**config.mk**
```make
export PLATFORM = ihp-sg13g2
export DESIGN_NAME = sipo_register
export DESIGN_NICKNAME = d
export VERILOG_FILES = /design/src/rtl/sipo_pkg.sv /design/src/rtl/sipo_bit_counter.sv /design/src/rtl/sipo_register.sv
export SDC_FILE = /design/constraint.sdc
export NUM_CORES = 1
export LEC_CHECK = 0
export BUFFER_PORTS_ARGS = -buffer_cell sg13g2_buf_2
export CAP_MARGIN = 20
export CORE_AREA = 20 20 83 86
export CTS_BUF_LIST = sg13g2_buf_4 sg13g2_buf_8
export DETAILED_ROUTE_END_ITERATION = 7
export DIE_AREA = 0 0 103 106
export PLACE_DENSITY = 0.67
export SLEW_MARGIN = 20
export SYNTH_ARGS = -nofsm -noshare
export SYNTH_HDL_FRONTEND = slang
export SYNTH_SLANG_ARGS = --single-unit
```
**constraint.sdc**
```tcl
create_clock -name clk -period 1.3 [get_ports clk]
set_input_delay 0.13 -clock clk [delete_from_list [all_inputs] [get_ports clk]]
set_output_delay 0.13 -clock clk [all_outputs]
set_load 0.02 [all_outputs]
```
**src/rtl/sipo_pkg.sv**
```systemverilog
// Shared types and sizing helpers for the serial-in / parallel-out register.
package sipo_pkg;

   typedef enum logic {
      EMPTY = 1'b0,
      FULL  = 1'b1
   } sipo_state_e;

   localparam int SIPO_DEFAULT_WIDTH = 8;

   // Counter must reach WIDTH when a trailing parity bit is part of the frame.
   function automatic int sipo_cnt_width(input int width);
      return $clog2(width + 1);
   endfunction

endpackage

```
**src/rtl/sipo_bit_counter.sv**
```systemverilog
// Frame bit counter: counts sampled bits 0..FRAME-1 and flags the last one.
module sipo_bit_counter #(
   parameter int FRAME = 8,
   parameter int CW    = 4
) (
   input  logic          clk,
   input  logic          rst,
   input  logic          en,
   output logic [CW-1:0] count,
   output logic          last
);

   assign last = en && (count == CW'(FRAME - 1));

   always_ff @(posedge clk) begin
      if (rst) begin
         count <= '0;
      end else if (en) begin
         count <= last ? '0 : count + 1'b1;
      end
   end

endmodule

```
**src/rtl/sipo_register.sv**
```systemverilog
// Serial-in / parallel-out register with a one-word output buffer.
// Define SIPO_PARITY_EN to append a trailing even-parity bit to every frame.
module sipo_register
   import sipo_pkg::*;
#(
   parameter int WIDTH = SIPO_DEFAULT_WIDTH
) (
   input  logic             clk,
   input  logic             rst,
   input  logic             ser_valid,
   input  logic             serial_in,
   output logic [WIDTH-1:0] par_out,
   output logic             par_valid,
   input  logic             par_ready,
   output logic             busy,
   output logic             overrun,
   output logic             parity_err
);

   // par_out/par_valid form a valid/ready pair: a word transfers on any cycle
   // with par_valid && par_ready; par_out holds steady until that transfer.

   localparam int CW = sipo_cnt_width(WIDTH);
`ifdef SIPO_PARITY_EN
   localparam int FRAME = WIDTH + 1;
   localparam int SW    = WIDTH;
`else
   localparam int FRAME = WIDTH;
   localparam int SW    = WIDTH - 1;
`endif

   logic [CW-1:0]    bit_count;
   logic             frame_done;
   logic [SW-1:0]    shreg;
   logic             shift_en;
   logic [WIDTH-1:0] word_next;
   logic             perr_next;
   sipo_state_e      state;
   sipo_state_e      state_next;
   logic             load;
   logic             drop;

   sipo_bit_counter #(
      .FRAME (FRAME),
      .CW    (CW)
   ) u_counter (
      .clk   (clk),
      .rst   (rst),
      .en    (ser_valid),
      .count (bit_count),
      .last  (frame_done)
   );

   assign busy = (bit_count != '0);

   // The final data bit is taken straight from serial_in, so shreg only
   // needs to hold the bits that precede it in the frame.
`ifdef SIPO_PARITY_EN
   assign shift_en  = ser_valid && !frame_done;
   assign word_next = shreg;
   assign perr_next = ^{shreg, serial_in};
`else
   assign shift_en  = ser_valid;
   assign word_next = {shreg, serial_in};
   assign perr_next = 1'b0;
`endif

   always_ff @(posedge clk) begin
      if (rst) begin
         shreg <= '0;
      end else if (shift_en) begin
         shreg <= SW'({shreg, serial_in});
      end
   end

   always_ff @(posedge clk) begin
      if (rst) begin
         state <= EMPTY;
      end else begin
         state <= state_next;
      end
   end

   always_comb begin
      state_next = state;
      case (state)
         EMPTY:   if (frame_done) state_next = FULL;
         FULL:    if (par_ready && !frame_done) state_next = EMPTY;
         default: state_next = EMPTY;
      endcase
   end

   // A completed frame replaces the buffered word only if the buffer is
   // empty or being drained this same cycle; otherwise it is dropped.
   always_comb begin
      par_valid = (state == FULL);
      load      = frame_done && ((state == EMPTY) || par_ready);
      drop      = frame_done && (state == FULL) && !par_ready;
   end

   always_ff @(posedge clk) begin
      if (rst) begin
         par_out    <= '0;
         parity_err <= 1'b0;
         overrun    <= 1'b0;
      end else begin
         overrun <= drop;
         if (load) begin
            par_out    <= word_next;
            parity_err <= perr_next;
         end
      end
   end

endmodule

```
==> results.md, run 1 <==
- Tap insertion was completed with 0 tapcells.
- Of the post-synthesis cell area, the part taken by muxes is 8.26%.
- The layout filler cell count is between 200 and 250.
- Entering global routing, the biggest net connects 9 pins.
- The fraction of synthesized cell area in xor and xnor cells is 2.48%.
- The synthesized area is approximately 1800 sq um.
- The proportion of layout cells with a drive suffix above 1 is 16.3%.
- The synthesized netlist devotes 4.13% of its cell area to compound gates.
- Summed over its instances, the top area cell type makes up 58.5% of the synthesized netlist area.
- TritonCTS built the clock tree.
- After synthesis, the largest family of logic cells by area is simple AND/OR/NAND/NOR gates.
- The transition at the pin with the smallest max-transition slack is around 0.36 ns.
- The area enclosed by the die boundary is 10900 sq um.
- The relative slew slack is 85.7%.
- The routed design has roughly 2.4 mm of wire.
- The buffer levels on the longest clock path is 2.
- Along the worst path, the maximum fanout reaches 8.
- The number of max-fanout violations in the final report was 0.
- Among cell families on the critical path, the largest total delay comes from simple AND/OR/NAND/NOR gates.
- The via count of the first global-routing pass is 698.
- The library cell used as clock root buffer is sg13g2_buf_4.
- The number of antenna-violating nets in the routed design is 0.
- On the critical path, the stage with the largest delay is an instance of sg13g2_nor3_2.
- The worst supply voltage drop on vdd is 3.64 mV.
- The detailed-route DRC error count is 0.
- For this block, the initial DRC count from the detailed router was 24.
- For the final routed database, the setup TNS stands at 0 ns.
- For this run, the number of Yosys warnings is 1.
- At the end of routability-driven placement, the weighted congestion stood at 0.473.
- The first-pass iteration count of the detailed router is 3.
- The worst clock skew on the final layout is 0.00238 ns.
- In this run the power density over the cells is 585 nW/um^2.
- After detailed routing, the average wire length per cell comes to roughly 18 microns.
- The number of slew-limit violations in the final report was 0.
- The initial antenna violation count came to 0.
- The per-instance average area after synthesis is 19.1 sq um.
- The core region is 3770 sq um.
- Sequential elements use about 59% of the synthesized area.
- The die is 106 microns tall.
- The detailed-placement wirelength estimate is around 1.9 mm.
- The wire length of the first global-routing pass is roughly 4 mm.
- The I/O pin count is 17.
- The library cells used most frequently in the layout, excluding fill and tap cells, are sg13g2_dfrbpq_1 (21), sg13g2_tiehi (21), sg13g2_nor2b_1 (18).
- Setup repair after global routing left no endpoint under its margin.
- The cell count after synthesis is 92.
- The flip-flop and latch count after synthesis is 21.
- The number of buffers inserted by post-CTS setup repair is 0.
- The number of clock sinks is 21.
- The initial standard-cell utilization of the core is between 40% and 50%.
- STA classifies the critical path startpoint as a flop.
- Sorting the synthesized cells by area gives the leading types as sg13g2_dfrbpq_1 (59%), sg13g2_nor2b_1 (9.3%), sg13g2_mux2_1 (8.3%).
- After clock tree synthesis, the clock-pin slew on the worst setup and hold paths is ~0.04 ns.
- The synthesis-to-finish area growth is 20.2%.
- The count of buffering cells on the critical path with inverters included is 0.
- For this run, the total global-route usage over all layers was measured as 3.38%.
- The number of buffers added by the clock tree synthesis step is 5.
- The floorplan has 16 rows.
- The overall power after layout is 1.24 mW.
- In this run the number of H-tree levels came out at 2.
- Derived from the worst setup path, the maximum achievable clock frequency is 0.901 GHz.
- The share of the cycle needed by the critical path after routing is ~85%.
- The post-detailed-route via-to-cell ratio is 4.80.
- Global routing finished with a remaining overflow of 0.
- Counting I/O delays and the setup requirement, the final critical path takes about 1.1 ns.
- The later pin in the worst-skew pair is clocked with a latency of about 0.18 ns.
- The number of nets in the layout is around 140.
- The run finished with clean final reports.
- The number of vias after detailed routing is roughly 650.
- The number of diodes added for antenna fixing is 0.
- The cell type contributing the most total cell area after synthesis is sg13g2_dfrbpq_1.
- The number of hold buffers added after CTS was 0.
- For the worst setup path, the data required time is 1.37 ns.
- The post-synthesis share of cell area spent on and, or, nand and nor gates is 22.4%.
- The number of setup violations in the final report is 0.
- The number of maximum-capacitance violations is 0.
- The port buffer count is 15.
- The die width is 103 microns.
- The worst setup path is of the flop to flop kind.
- The delay of the slowest cell on the worst path is about 0.35 ns.
- The count of final hold-check violations is 0.
- The endpoint type of the worst setup path is a flop.
- STA puts the critical path data arrival time at 1.18 ns.
- The critical path goes through nand4_1 -> nor3_2 -> mux2_1.
- In this run, post-CTS repair resized a total of 0 instances.
- The number of distinct library cell variants in the gate-level netlist after synthesis is 20.
- The classification of the worst-slack hold path is primary input to flop.
- The reported leakage power is about 110 nW.
[cell usage after synthesis (all sizes together)]
master	instances
dfrbpq	21
nor2b	18
a21oi	8
mux2	8
nand2	8
nand2b	8
buf	6
nor2	3
nor3	2
xor2	2
and2	1
nand3	1
nand4	1
or2	1
or4	1
tiehi	1
tielo	1
xnor2	1
[per-stage QoR]
| stage | utilization [%] | hold slack (ns) | setup slack [ns] | std cells | cell area (sq um) |
|---|---|---|---|---|---|
| floorplan | - | 0.240 | 0.309 | 112 | 1900 |
| detailed placement | 53.7 | 0.300 | 0.181 | 127 | 2020 |
| CTS | 56.0 | 0.124 | 0.171 | 135 | 2110 |
| global placement | 53.7 | 0.294 | 0.211 | 127 | 2020 |
| global route | 56.0 | 0.126 | 0.0878 | 135 | 2110 |
| finish | 56.0 | 0.127 | 0.190 | 135 | 2110 |
[sequential cells by signal (all words and copies together), names as in the netlist]
signal	cells
overrun	1
par_valid	1
par_out	8
u_counter.count	4
shreg	7
[area by class of cell]
cell class	count	area [sq um]	share of cell area, %
Clock buffer	5	72.6	3.43
Clock inverter	3	16.3	0.773
Multi-Input combinational cell	63	655	31.0
Sequential cell	21	1030	48.7
Tie cell	22	160	7.55
Timing Repair Buffer	21	181	8.58
[cells by family (layout without fill, tap and decap cells)]
logic type | after synthesis | count (layout)
buffers and inverters | 6 | 29
AND/OR/NAND/NOR | 44 | 44
flip-flops | 21 | 21
other | 2 | 22
XOR/XNOR | 3 | 3
multiplexers | 8 | 8
AO/OA/AOI/OAI | 8 | 8
[worst register-to-register path: stages, from the launching register on]
cell             delay (ns)
sg13g2_dfrbpq_1        0.22
sg13g2_nand4_1         0.19
sg13g2_nor3_2          0.35
sg13g2_mux2_1          0.23
[where the power goes]
group | internal (mW) | total [mW] | switching (mW)
Sequential | 0.883 | 0.888 | 0.00540
Combinational | 0.0217 | 0.0515 | 0.0298
Clock | 0.149 | 0.296 | 0.148
[worst paths after layout]
| check | end | slack, ns | from | depth (start not counted) |
|---|---|---|---|---|
| hold reg to reg | shreg[6]$_SDFFE_PP0P_ | 0.31 | shreg[6]$_SDFFE_PP0P_ | 2 |
| hold / removal | shreg[0]$_SDFFE_PP0P_ | 0.13 | serial_in | 3 |
| setup / recovery | par_out[2]$_SDFFE_PP0P_ | 0.19 | u_counter.count[0]$_SDFFE_PP0P_ | 3 |
| setup reg to reg | par_out[2]$_SDFFE_PP0P_ | 0.19 | u_counter.count[0]$_SDFFE_PP0P_ | 3 |
[routing by layer]
layer / wire length [microns] / part of all wire, % / track usage, %
Metal4: 0 / 0 / 0
Metal3: 1060 / 44 / 5.30
Metal2: 1330 / 56 / 8.74
Metal5: 0 / 0 / 0
Power figures use the tool's default switching activity.
==> run 2, diff against run 1 <==
- CELL_PAD_IN_SITES_DETAIL_PLACEMENT: not set -> 1
- CELL_PAD_IN_SITES_GLOBAL_PLACEMENT: not set -> 2
- CORE_AREA: 20 20 83 86 -> not set
- CORE_MARGIN: not set -> 20
- CORE_UTILIZATION: not set -> 39
- DIE_AREA: 0 0 103 106 -> not set
- PLACE_DENSITY: 0.67 -> not set
- PLACE_DENSITY_LB_ADDON: not set -> 0.1
==> run 2 against run 1 <==
Net effect: setup slack improved by 0.078 ns; count of clock-buffer cells in the layout did not move; sequential share of layout area fell by 0.33 points; sequential power barely moved; first-iteration DRC count fell by 50%; routed wire length rose by 16%; critical endpoint is now par_out[0]$_SDFFE_PP0P_; largest cell class unchanged.
==> results.md, run 2 (synthesized netlist as in run 1, its figures left out) <==
- Summing all placed instances gives a cell area of 2040 sq um.
- The path type of the worst setup path is flop to flop.
- The initial antenna violation count is 0.
- The worst register-to-register path begins at u_counter.count[0]$_SDFFE_PP0P_.
- The hold path startpoint is rst.
- Before CTS, the worst setup slack after placement is 0.275 ns.
- The number of buffers inserted by post-CTS setup repair is 0.
- TritonCTS built the clock tree.
- The run finished with clean final reports.
- In this run, placement finished with an instance count of approximately 130.
- The worst hold slack after final layout is slightly above 0.1 ns.
- The number of slew-limit violations in the final report is 0.
- After the last flow step, the layout net total stands at between 100 and 150.
- For the pin with the worst max-slew slack, the measured transition is 0.201 ns.
- The total negative setup slack is 0 ns.
- The number of cell rows is 17.
- The library cell used as clock root buffer is sg13g2_buf_4.
- In the routed design, unresolved DRC markers number 0.
- The first global-routing pass estimated 4.43 mm of wire.
- The post-route worst setup slack is 0.268 ns.
- The worst setup path is launched from a flop.
- The area enclosed by the die boundary is 11500 sq um.
- The routed length per placed instance is 20.2 microns.
- In this run the tool buffered the top-level ports with 15 buffer cells.
- The total Metal3 wirelength after detailed routing is 1.10 mm.
- The hold-fix buffer count after cts is 0.
- The number of buffers added by the clock tree synthesis step is 5.
- The later pin in the worst-skew pair is clocked with a latency of 0.19 ns.
- The register ranked first by flip-flop count is par_out.
- The final critical delay including setup and external delays is 1.03 ns.
- The clock passes through at most 2 buffers.
- The total number of H-tree levels is 2.
- The count of final hold-check violations is 0.
- The largest registers in the layout are par_out (8), shreg (7), u_counter.count (4).
- The arrival time reported for the critical path endpoint is 1.11 ns.
- The synthesis-to-finish area growth is 21.1%.
- The total power density per cell area is 583 nW/um^2.
- Sequential cells burn a little under three quarters of the power.
- The HPWL after detailed placement is around 2.1 mm.
- The via count of the first global-routing pass was between 700 and 800.
- The number of setup violations in the final report is 0.
- The endpoint type of the worst setup path is a flop.
- The worst path uses around four fifths of the clock period.
- The post-CTS clock slew at the launch and capture registers of the worst setup and hold paths is roughly 0.040 ns.
- Per report_power, the combinational group accounts for 4.3% of the total.
- Global routing finished with a remaining overflow of 0.
- IR analysis of the VDD net gives a maximum drop of 5.13 mV.
- For the worst setup path, the data required time is ~1.4 ns.
- The height of the chip is 107 microns.
- The detailed router finished its first iteration with 12 violations.
- In this run, post-CTS repair resized a total of 0 instances.
- For this floorplan the total number of well-tap instances is 0.
- The register with the most flip-flops in the layout has 8 of them.
- The switching share of power is around 15%.
- The topmost layer with routed signal wires is Metal4.
- The worst setup path startpoint is u_counter.count[0]$_SDFFE_PP0P_.
- The achievable frequency is around 0.97 GHz.
- 0 antenna diodes ended up in the layout.
- The first-pass iteration count of the detailed router is 4.
- Routability-driven placement finished with a final weighted congestion of ~0.47.
- The proportion of layout cells with a drive suffix above 1 is between 15 and 20%.
- The clock net in this run drives a total of 21 sinks.
- The design internal power is 1.05 mW.
- The number of standard cells in the final layout excluding fillers is approximately 140.
- The overall fraction of global-route tracks in use is 3.79%.
- The summed area of non-filler cells in the final layout is 2130 sq um.
- Once the floorplan was initialized, standard cells occupied between 40% and 50% of the core.
- The path class of the tightest hold or removal check is primary input to flop.
- The net switching power is 187 uW.
- Headroom to the max-slew limit came out at approximately nine tenths.
- Of the total power, the clock network draws 24.1%.
- The top cell types in the final layout, fill and taps aside, are sg13g2_dfrbpq_1 (21), sg13g2_tiehi (21), sg13g2_nor2b_1 (18).
- The I/O pin count is 17.
- Setup repair after global routing left no endpoint under its margin.
- In the routed layout, each cell is associated on average with a via count of 4.82.
- In this run the standard cell core region covers 4290 sq um.
- The number of max-fanout violations in the final report is 0.
- Max-cap violations in this run came to 0.
- In this run the worst path has a maximum fanout of 8.
- Once layout is complete, the utilization of the core stands at roughly half.
- After layout, the design draws a total of ~1.2 mW.
- The number of antenna-violating nets in the routed design is 0.
- In the detailed route, the total length drawn on Metal4 is ~20 microns.
- Summed over all cells, the static leakage comes to 129 nW.
- The number of vias after detailed routing is 661.
- The maximum number of pins on one net before global-route repair is 9.
- The die width is 107 microns.
- The worst clock skew on the final layout is 0.00404 ns.
- The post-detailed-routing wire length is ~2.8 mm.
- The routed length on Metal2 is 1.65 mm.
==> run 2: changes by cell type in the layout (fill, tap and decap cells not counted) <==
| cell | before | now |
|---|---|---|
| sg13g2_buf_1 | 5 | 7 |
==> run 2: area by class of cell <==
cell class	count	area (sq um)
fillers	300	2160
repair buffers	23	196
multi-input cells	63	655
tie cells	22	160
flip-flops and latches	21	1030
clock buffers	5	72.6
clock inverters	3	16.3
==> run 2: power groups by stage <==
| stage | Clock [mW] | Combinational, mW | Sequential, mW |
|---|---|---|---|
| 6_report | 0.299 | 0.0530 | 0.889 |
| 5_1_grt | 0.335 | 0.0599 | 0.889 |
| 4_1_cts | 0.313 | 0.0529 | 0.889 |
| 3_5_place_dp | 0 | 0.0528 | 0.900 |
| 3_3_place_gp | 0 | 0.0520 | 0.900 |
| 2_1_floorplan | 0 | 0.0400 | 0.899 |
==> run 2: per-layer routing <==
layer | vias up | global-route usage, %
Metal1 | 380 | -
Metal2 | 279 | 10.7
Metal3 | 2 | 5.13
Metal4 | 0 | 0
Metal5 | - | 0
==> run 2: final timing paths <==
| check | to | slack [ns] | cells after the start |
|---|---|---|---|
| setup / recovery | par_out[0]$_SDFFE_PP0P_ | 0.27 | 4 |
| hold / removal | shreg[6]$_SDFFE_PP0P_ | 0.10 | 2 |
| setup reg to reg | par_out[0]$_SDFFE_PP0P_ | 0.27 | 4 |
| hold reg to reg | shreg[6]$_SDFFE_PP0P_ | 0.31 | 2 |
==> run 2: worst max-delay path: stages (launching register included) <==
cell	delay (ns)
sg13g2_dfrbpq_1	0.23
sg13g2_nand4_1	0.22
sg13g2_nor3_2	0.12
sg13g2_buf_2	0.17
sg13g2_mux2_1	0.19
==> run 3, diff against run 2 <==
- clock period: 1.3 -> 1.02 ns (I/O delays scaled with it)
==> run 3 against run 2 <==
Net effect: setup slack got worse by 0.15 ns; via count grew 0.61%; first-iteration DRC count rose by 33%; largest cell class unchanged; clock power is 24% higher; flip-flop and latch count unchanged; cell area is 1.7% higher; total power grew 27%.
==> results.md, run 3 (synthesized netlist as in run 1, its figures left out) <==
- In this run the tool buffered the top-level ports with 15 buffer cells.
- The number of cell rows is 17.
- Global routing used 3.79% of the available tracks across all layers.
- The library cell used as clock root buffer is sg13g2_buf_4.
- The number of nets in the layout is 144.
- Once layout is complete, the cells apart from fillers number 140.
- The number of diodes added for antenna fixing is 0.
- The last weighted congestion value of the routability-driven placer is 0.469.
- The largest registers in the layout are par_out (8), shreg (7), u_counter.count (4).
- The register ranked first by flip-flop count is par_out.
- The first-pass iteration count of the detailed router is 4.
- The number of flip-flops in the largest register is 8.
- The initial antenna violation count is 0.
- In this run the worst path has a maximum fanout of 8.
- The post-CTS clock slew at the launch and capture registers of the worst setup and hold paths is 0.04 ns.
- The flow ran to the end, and the final reports show no timing, DRC or antenna violations.
- The proportion of layout cells with a drive suffix above 1 is 15.7%.
- The detailed-placement wirelength estimate is 2.19 mm.
- Across all setup checks in the final design, the least slack found is around 0.12 ns.
- The worst supply voltage drop on vdd is 3.95 mV.
- The total power density per cell area is 727 nW/um^2.
- The library cells used most frequently in the layout, excluding fill and tap cells, are sg13g2_dfrbpq_1 (21), sg13g2_tiehi (21), sg13g2_nor2b_1 (18).
- The worst clock skew on the final layout is 0.00310 ns.
- Global routing finished with a remaining overflow of 0.
- The number of max-fanout violations in the final report is 0.
- The count of instances resized after the clock tree is built is 0.
- The wire length of the first global-routing pass is 4.49 mm.
- The first routing iteration left 16 violations.
- Tap insertion was completed with 0 tapcells.
- The total number of H-tree levels is 2.
- TritonCTS built the clock tree.
- The via count of the first global-routing pass is 744.
- The arrival time reported for the critical path endpoint is about 0.97 ns.
- The I/O pin count is 17.
- The design draws about 1.6 mW.
- The final route contains 665 vias.
- The post-detailed-route via-to-cell ratio is roughly 4.8.
- The relative slew slack is 94.1%.
- The number of slew-limit violations in the final report is 0.
- The cell area reported after detailed placement is 2080 sq um.
- The type of element launching the critical path is a flop.
- The die width is around 110 microns.
- The region available for standard cell placement spans 4290 sq um.
- The count of final hold-check violations was 0.
- The die is ~110 microns tall.
- The source-to-sink clock delay at the later pin of the worst-skew pair is between 0.15 and 0.2 ns.
- The detailed-route DRC error count is 0.
- Dividing the detail-routed wire length by the instance count gives 19.7 microns.
- The clock passes through at most 2 buffers.
- The post-detailed-routing wire length is 2.76 mm.
- Dividing the final minimum period by the clock period gives 88.0%.
- At the pin with the least slew margin, the transition time is 0.147 ns.
- The endpoint type of the worst setup path is a flop.
- On the final layout, the worst hold slack is approximately 0.11 ns.
- The tool flagged a number of max-cap violations equal to 0.
- The final critical delay including setup and external delays is 0.898 ns.
- The reported leakage power is 126 nW.
- The die covers 11500 sq um.
- Measured on the finished design, the core utilization comes to 50.5%.
- The number of clock sinks is 21.
- The count of nets left with antenna violations once routing finished came out at 0.
- The synthesis-to-finish area growth is 23.1%.
- The total negative setup slack is 0 ns.
- The achievable frequency is 1.11 GHz.
- For this design, the CTS-stage hold fixing added 0 buffers.
- Setup repair after global routing left no endpoint under its margin.
- At the placement stage, the worst setup path has a slack of 0.125 ns.
- Setup violations remaining at the end of the flow were counted as 0.
- Counting tap cells, the placed design contains a total of 132 instances.
- The number of buffers inserted by post-CTS setup repair is 0.
- Data on the critical path is required at its endpoint by approximately 1.1 ns.
- The initial standard-cell utilization of the core is between 40% and 50%.
- The maximum number of pins on one net before global-route repair is 9.
- The path type of the worst setup path is flop to flop.
- The number of buffers added by the clock tree synthesis step is 5.
- The worst hold path belongs to the class primary input to flop.
- The summed area of non-filler cells in the final layout is 2160 sq um.
==> run 3: worst paths after layout <==
kind / from / end / slack (ns) / cells after the start
max reg2reg: u_counter.count[2]$_SDFFE_PP0P_ / par_out[6]$_SDFFE_PP0P_ / 0.12 / 4
min reg2reg: shreg[1]$_SDFFE_PP0P_ / shreg[2]$_SDFFE_PP0P_ / 0.31 / 2
max: u_counter.count[2]$_SDFFE_PP0P_ / par_out[6]$_SDFFE_PP0P_ / 0.12 / 4
min: serial_in / shreg[0]$_SDFFE_PP0P_ / 0.11 / 3
==> run 3: where the power goes <==
| part | switching [mW] | total [mW] | internal (mW) |
|---|---|---|---|
| clock | 0.180 | 0.370 | 0.189 |
| sequential | 0.00423 | 1.13 | 1.13 |
| combinational | 0.0442 | 0.0740 | 0.0299 |
==> run 3: layout make-up <==
type / count / area, sq um
clock buffers: 5 / 72.6
clock inverters: 3 / 16.3
fillers: 303 / 2120
multi-input cells: 63 / 655
flip-flops and latches: 21 / 1030
tie cells: 22 / 160
repair buffers: 26 / 232
==> run 3: metal layers <==
layer | up-vias | track usage, % | wire length [microns]
Metal5 | - | 0 | 0
Metal1 | 386 | - | -
Metal4 | 0 | 0 | 13
Metal3 | 6 | 5.72 | 1150
Metal2 | 273 | 9.97 | 1600
==> run 3: critical path, stage by stage, from the launching register on <==
cell and delay [ns]:
sg13g2_dfrbpq_1 0.21, sg13g2_nand4_1 0.17, sg13g2_nor3_2 0.14, sg13g2_buf_8 0.11, sg13g2_mux2_1 0.16
